`config.mk`:
```
export PLATFORM = ihp-sg13g2
export DESIGN_NAME = instruction_encoder
export DESIGN_NICKNAME = d
export VERILOG_FILES = /design/src/rtl/instruction_encoder.sv
export SDC_FILE = /design/constraint.sdc
export NUM_CORES = 1
export LEC_CHECK = 0
export BUFFER_PORTS_ARGS = -buffer_cell sg13g2_buf_2
export CAP_MARGIN = 0
export CORE_AREA = 24 24 160 163
export DETAILED_ROUTE_END_ITERATION = 16
export DIE_AREA = 0 0 184 187
export HOLD_SLACK_MARGIN = 0.08
export PLACE_DENSITY = 0.72
export SLEW_MARGIN = 25
export SYNTH_ARGS = -nofsm -noshare
export SYNTH_HDL_FRONTEND = slang
export SYNTH_SLANG_ARGS = --single-unit
export TNS_END_PERCENT = 100
```
`constraint.sdc`:
```
create_clock -name clk -period 1.6 [get_ports clk]
set_input_delay 0.08 -clock clk [delete_from_list [all_inputs] [get_ports clk]]
set_output_delay 0.08 -clock clk [all_outputs]
set_load 0.1 [all_outputs]
```
`src/rtl/instruction_encoder.sv`:
```
// Packs decoded instruction fields into 32-bit words and streams them to
// consecutive instruction-memory addresses until a halt, an overflow or a bad immediate.
module instruction_encoder #(
   parameter int ADDR_WIDTH = 10,
   parameter int BASE_ADDR  = 0,
   parameter int MAX_WORDS  = 1024
) (
   input  logic                  clk,
   input  logic                  rst_n,
   input  logic                  start,
   input  logic                  in_valid,
   output logic                  in_ready,
   input  logic [5:0]            in_opcode,
   input  logic [4:0]            in_rd,
   input  logic [4:0]            in_rs,
   input  logic [4:0]            in_rt,
   input  logic [4:0]            in_shamt,
   input  logic [31:0]           in_imm,
   output logic                  imem_we,
   output logic [ADDR_WIDTH-1:0] imem_addr,
   output logic [31:0]           imem_wdata,
   output logic                  busy,
   output logic                  done,
   output logic                  error,
   output logic [1:0]            err_code,
   output logic [ADDR_WIDTH:0]   word_count,
   output logic [1:0]            dbg_state
);

   // Handshake: a bundle transfers on a rising edge where in_valid and in_ready
   // are both high; in_ready is a pure decode of the current state and count.

   typedef enum logic [1:0] {
      ST_IDLE  = 2'd0,
      ST_LOAD  = 2'd1,
      ST_DONE  = 2'd2,
      ST_ERROR = 2'd3
   } state_t;

   localparam logic [ADDR_WIDTH-1:0] BASE_PTR = BASE_ADDR[ADDR_WIDTH-1:0];
   localparam logic [ADDR_WIDTH:0]   MAX_CNT  = MAX_WORDS[ADDR_WIDTH:0];
   localparam logic [ADDR_WIDTH-1:0] PTR_ONE  = 1;
   localparam logic [ADDR_WIDTH:0]   CNT_ONE  = 1;

   state_t                r_state;
   state_t                w_state_next;
   logic [ADDR_WIDTH-1:0] r_ptr;
   logic [ADDR_WIDTH:0]   r_word_count;
   logic                  r_we;
   logic [ADDR_WIDTH-1:0] r_addr;
   logic [31:0]           r_wdata;
   logic                  r_busy;
   logic                  r_done;
   logic                  r_error;
   logic [1:0]            r_err_code;

   logic [31:0]           w_word;
   logic                  w_imm_chk;
   logic                  w_imm_ok;
   logic                  w_xfer;
   logic                  w_overflow;
   logic                  w_imm_err;
   logic                  w_write;
   logic                  w_halt;
   logic                  w_start;

   always_comb begin
      w_word    = 32'h0000_0000;
      w_imm_chk = 1'b0;
      w_imm_ok  = (in_imm[31:15] == '0) || (in_imm[31:15] == '1);
      if (in_opcode == 6'd0) begin
         w_word = 32'h0000_0000;
      end else if (in_opcode < 6'd16) begin
         w_word = {in_opcode, in_rd, in_rs, in_rt, in_shamt, 6'b000000};
      end else if (in_opcode < 6'd24) begin
         w_word    = {in_opcode, in_rd, in_rs, in_imm[15:0]};
         w_imm_chk = 1'b1;
      end else if (in_opcode < 6'd28) begin
         w_word    = {in_opcode, in_rd, in_rt, in_imm[15:0]};
         w_imm_chk = 1'b1;
      end else begin
         w_word    = {in_opcode, in_rs, in_rt, in_imm[15:0]};
         w_imm_chk = 1'b1;
      end
   end

   // Ready stays high at the capacity limit so that the overflowing bundle is seen and reported.
   assign in_ready   = (r_state == ST_LOAD) && (r_word_count <= MAX_CNT);
   assign w_xfer     = in_valid && in_ready;
   assign w_overflow = w_xfer && (r_word_count == MAX_CNT);
   assign w_imm_err  = w_xfer && !w_overflow && w_imm_chk && !w_imm_ok;
   assign w_write    = w_xfer && !w_overflow && !w_imm_err;
   assign w_halt     = w_write && (in_opcode == 6'd0);
   assign w_start    = start && (r_state != ST_LOAD);

   always_comb begin
      w_state_next = r_state;
      case (r_state)
         ST_IDLE, ST_DONE, ST_ERROR: begin
            if (start) w_state_next = ST_LOAD;
         end
         ST_LOAD: begin
            if (w_overflow || w_imm_err) w_state_next = ST_ERROR;
            else if (w_halt)             w_state_next = ST_DONE;
         end
         default: w_state_next = ST_IDLE;
      endcase
   end

   always_ff @(posedge clk) begin
      if (!rst_n) r_state <= ST_IDLE;
      else        r_state <= w_state_next;
   end

   always_ff @(posedge clk) begin
      if (!rst_n) begin
         r_ptr        <= '0;
         r_word_count <= '0;
         r_we         <= 1'b0;
         r_addr       <= '0;
         r_wdata      <= '0;
         r_busy       <= 1'b0;
         r_done       <= 1'b0;
         r_error      <= 1'b0;
         r_err_code   <= 2'b00;
      end else begin
         r_we   <= w_write;
         r_busy <= (w_state_next == ST_LOAD);
         if (w_start) begin
            r_ptr        <= BASE_PTR;
            r_word_count <= '0;
            r_done       <= 1'b0;
            r_error      <= 1'b0;
            r_err_code   <= 2'b00;
         end
         if (w_write) begin
            r_addr       <= r_ptr;
            r_wdata      <= w_word;
            r_ptr        <= r_ptr + PTR_ONE;
            r_word_count <= r_word_count + CNT_ONE;
         end
         if (w_halt) r_done <= 1'b1;
         if (w_overflow) begin
            r_error    <= 1'b1;
            r_err_code <= 2'b10;
         end
         if (w_imm_err) begin
            r_error    <= 1'b1;
            r_err_code <= 2'b01;
         end
      end
   end

   assign imem_we    = r_we;
   assign imem_addr  = r_addr;
   assign imem_wdata = r_wdata;
   assign busy       = r_busy;
   assign done       = r_done;
   assign error      = r_error;
   assign err_code   = r_err_code;
   assign word_count = r_word_count;
   assign dbg_state  = r_state;

endmodule

```
==> flow_summary_export.csv <==
group,metric,value,unit
status,status,"finished, violations left",
status,violations,"fanout limit",
route,drt_iter0_markers,176,
floorplan,initial_utilization,0.391,
route,first_pass_iters,4,
power,powerDensity,411,mW/mm^2
floorplan,taps,0,
global_route,grt_max_degree,17,
route,dr_wl_metal3,7900,um
setup_path,cp_data_required_time,1.81,ns
logic_synthesis,syn_inst,420,
route,drtAntennaViolNets,0,
finish,multiInputGateArea,0.00328,sq mm
route,viasPerCell,5.52,
timing,fmax,0.655,GHz
global_route,grt_pass1_wl,28500,um
global_route,antenna_found_initial,0,
timing,finalHoldViolations,0,
logic_synthesis,synth_compound_area_frac,0.110,
setup_path,worstSetupEndpointType,"register",
finish,diodes,0,
floorplan,core_area,0.0185,sq mm
route,num_vias,3884,
finish,fin_nets,759,
power,power_leakage,591,nW
finish,regArea,0.00348,sq mm
timing,clock_skew,0.00358,ns
min_path,min_path_type,"in2reg",
logic_synthesis,synth-xor-area-share,0.00402,
clock_network,worstSkewPairLatency,0.34,ns
route,routedWlPerCell,26.9,um
clock_network,clockRootBuffer,"buf_4",
floorplan,die_height,187,um
timing,drv_slew,0,
logic_synthesis,synth_comb_area_leader,"simple AND/OR/NAND/NOR gates",
clock_network,clkSinkCount,71,
clock_network,cts_buffers,17,
global_route,grt_usage,0.0747,
logic_synthesis,ys_types,32,
setup_path,startpoint_type,"primary input",
logic_synthesis,synth_simple_gate_area_frac,0.254,
clock_network,postCtsSetupBuffers,0,
logic_synthesis,synth_seq_cells,71,
logic_synthesis,netlist.area_leader.share,0.481,
logic_synthesis,synth_area,0.00722,sq mm
floorplan,die_area,0.0344,sq mm
floorplan,fp-row-count,36,
timing,drv_fanout,1,
timing,period_needed,1.53,ns
timing,final.period_utilization,0.954,
timing,setup_violations,0,
setup_path,cp_max_fo,6,
finish,synthToLayoutAreaGrowth,39.8,%
setup_path,crit_type,"in2reg",
place,dpl.hpwl,14100,um
logic_synthesis,syn_area_per_cell,17.2,sq um
timing,tightestPinTransition,0.313,ns
place,portBuffers,123,
timing,relSlewSlack,0.875,
logic_synthesis,synth_top_area_cell,"dfrbpq_1",
setup_path,cp_data_arrival_time,1.73,ns
timing,tns,0,ns
route,wl_metal4,537,um
clock_network,ctsLongestPathBuffers,2,
finish,layout.cells.non_filler,704,
floorplan,ios,124,
global_route,grt_pass1_vias,3994,
finish,final_common_cell,"buf_2",
clock_network,clkSlewWorstSetupHoldPaths,0.03,ns
finish,post_route_cells_drive_above_1_share,0.220,
logic_synthesis,ys_warn_count,1,
logic_synthesis,ys_seq_area_frac,0.481,
route,drt-metal2-wl,10500,um
finish,fill_cells,1014,
route,drt_wl_total,18900,um
job,cap_violations,0,
clock_network,cts_tree,"built",
clock_network,htree_num_levels,4,
place,gp_congestion,0.613,
power,ir_worst_vdd,8730,uV
global_route,overflow,0,
place,place_inst,624,
finish,final_cell_mix,"buf_2 (128), dfrbpq_1 (71), tiehi (71), dlygate4sd3_1 (54), nand2_1 (53)",
logic_synthesis,synth_area_leaders,"dfrbpq_1 (48%), mux2_1 (8.5%), a21oi_1 (6.0%), nand2_1 (5.3%), nand3b_1 (4.4%)",
route,drcViolationCount,0,
timing,rsz0062_at_grt,"no",
logic_synthesis,muxShareOfSynthArea,0.0854,
floorplan,die-width,184,um
==> sequential cells by signal, indices dropped and copies added, names as in the netlist <==
register / cells
r_ptr: 10
dbg_state: 2
imem_wdata: 32
done: 1
imem_we: 1
error: 1
imem_addr: 10
err_code: 2
word_count: 11
busy: 1
==> cell type report <==
class | instances | area share
tie | 71 | 0.0510
inverter | 9 | 0.00485
timing repair buffer | 222 | 0.231
clock buffer | 17 | 0.0388
sequential | 71 | 0.344
clock inverter | 9 | 0.00485
multi-input combinational | 305 | 0.325
==> routing by layer <==
metal   vias to the layer above  GRT usage  share of wire
Metal3                      104      0.109           0.42
Metal2                     1777      0.202           0.55
Metal5                        -          0              0
Metal1                     2003          -              -
Metal4                        0          0          0.028
==> stage by stage <==
step                cell area (sq um)  setup slack (ns)  power, mW  hold WS (ns)  utilization
CTS                             10100            0.0214       4.17         0.229        0.546
detailed placement               8770             0.233       2.77         0.285        0.474
global placement                 8770             0.274       2.77         0.281        0.474
finish                          10100            0.0741       4.15         0.242        0.546
floorplan                        7740            0.0799       2.67         0.198            -
global route                    10100            0.0115       4.29         0.285        0.546
==> kinds of logic (layout without fill, tap and decap cells) <==
group	after synthesis	count (layout)
AO/OA/AOI/OAI	78	78
AND/OR/NAND/NOR	191	191
multiplexers	34	34
XOR/XNOR	2	2
other	1	71
flip-flops	71	71
buffers and inverters	43	257
==> synth_stat cells <==
library cell / count
a21o_1: 19
a21oi_1: 48
a221oi_1: 3
and2_1: 20
and3_1: 4
and4_1: 1
buf_1: 15
buf_2: 6
buf_4: 6
buf_8: 7
dfrbpq_1: 71
inv_1: 9
mux2_1: 34
nand2_1: 53
nand2_2: 2
nand2b_1: 15
nand2b_2: 1
nand3_1: 22
nand3b_1: 25
nand4_1: 6
nor2_1: 8
nor3_1: 4
nor3_2: 2
nor4_1: 5
nor4_2: 3
o21ai_1: 8
or2_1: 15
or2_2: 1
or3_1: 1
or4_1: 3
tiehi: 1
xnor2_1: 2
==> worst max-delay path, cell delays in order <==
cell,delay [ns]
dlygate4sd3_1,0.37
buf_2,0.11
a21o_1,0.24
and2_1,0.23
mux2_1,0.15
dlygate4sd3_1,0.38
nand3b_1,0.09
a21oi_1,0.10
==> report_power, final <==
part	internal, mW	switching (mW)	total [mW]
combinational	0.198	0.224	0.422
clock	0.771	0.527	1.30
sequential	2.43	0.00758	2.43
total	3.39	0.759	4.15
==> final timing paths <==
| check | cells after the start | slack (ns) | end | start |
|---|---|---|---|---|
| setup / recovery | 8 | 0.07 | imem_wdata[22]$_SDFFE_PN0P_ | in_opcode[4] |
| hold / removal | 6 | 0.24 | err_code[0]$_SDFFE_PN0P_ | in_imm[27] |
| setup reg to reg | 7 | 0.23 | imem_wdata[31]$_SDFFE_PN0P_ | dbg_state[1]$_SDFF_PN0_ |
| hold reg to reg | 2 | 0.30 | imem_wdata[6]$_SDFFE_PN0P_ | imem_wdata[6]$_SDFFE_PN0P_ |
==> timing repair <==
item	CTS	global route
hold buffers	54	0
gates resized for setup	0	2
setup endpoints to repair	0	2
hold endpoints to repair	40	0
No activity file was read; power rests on OpenSTA's default activity.
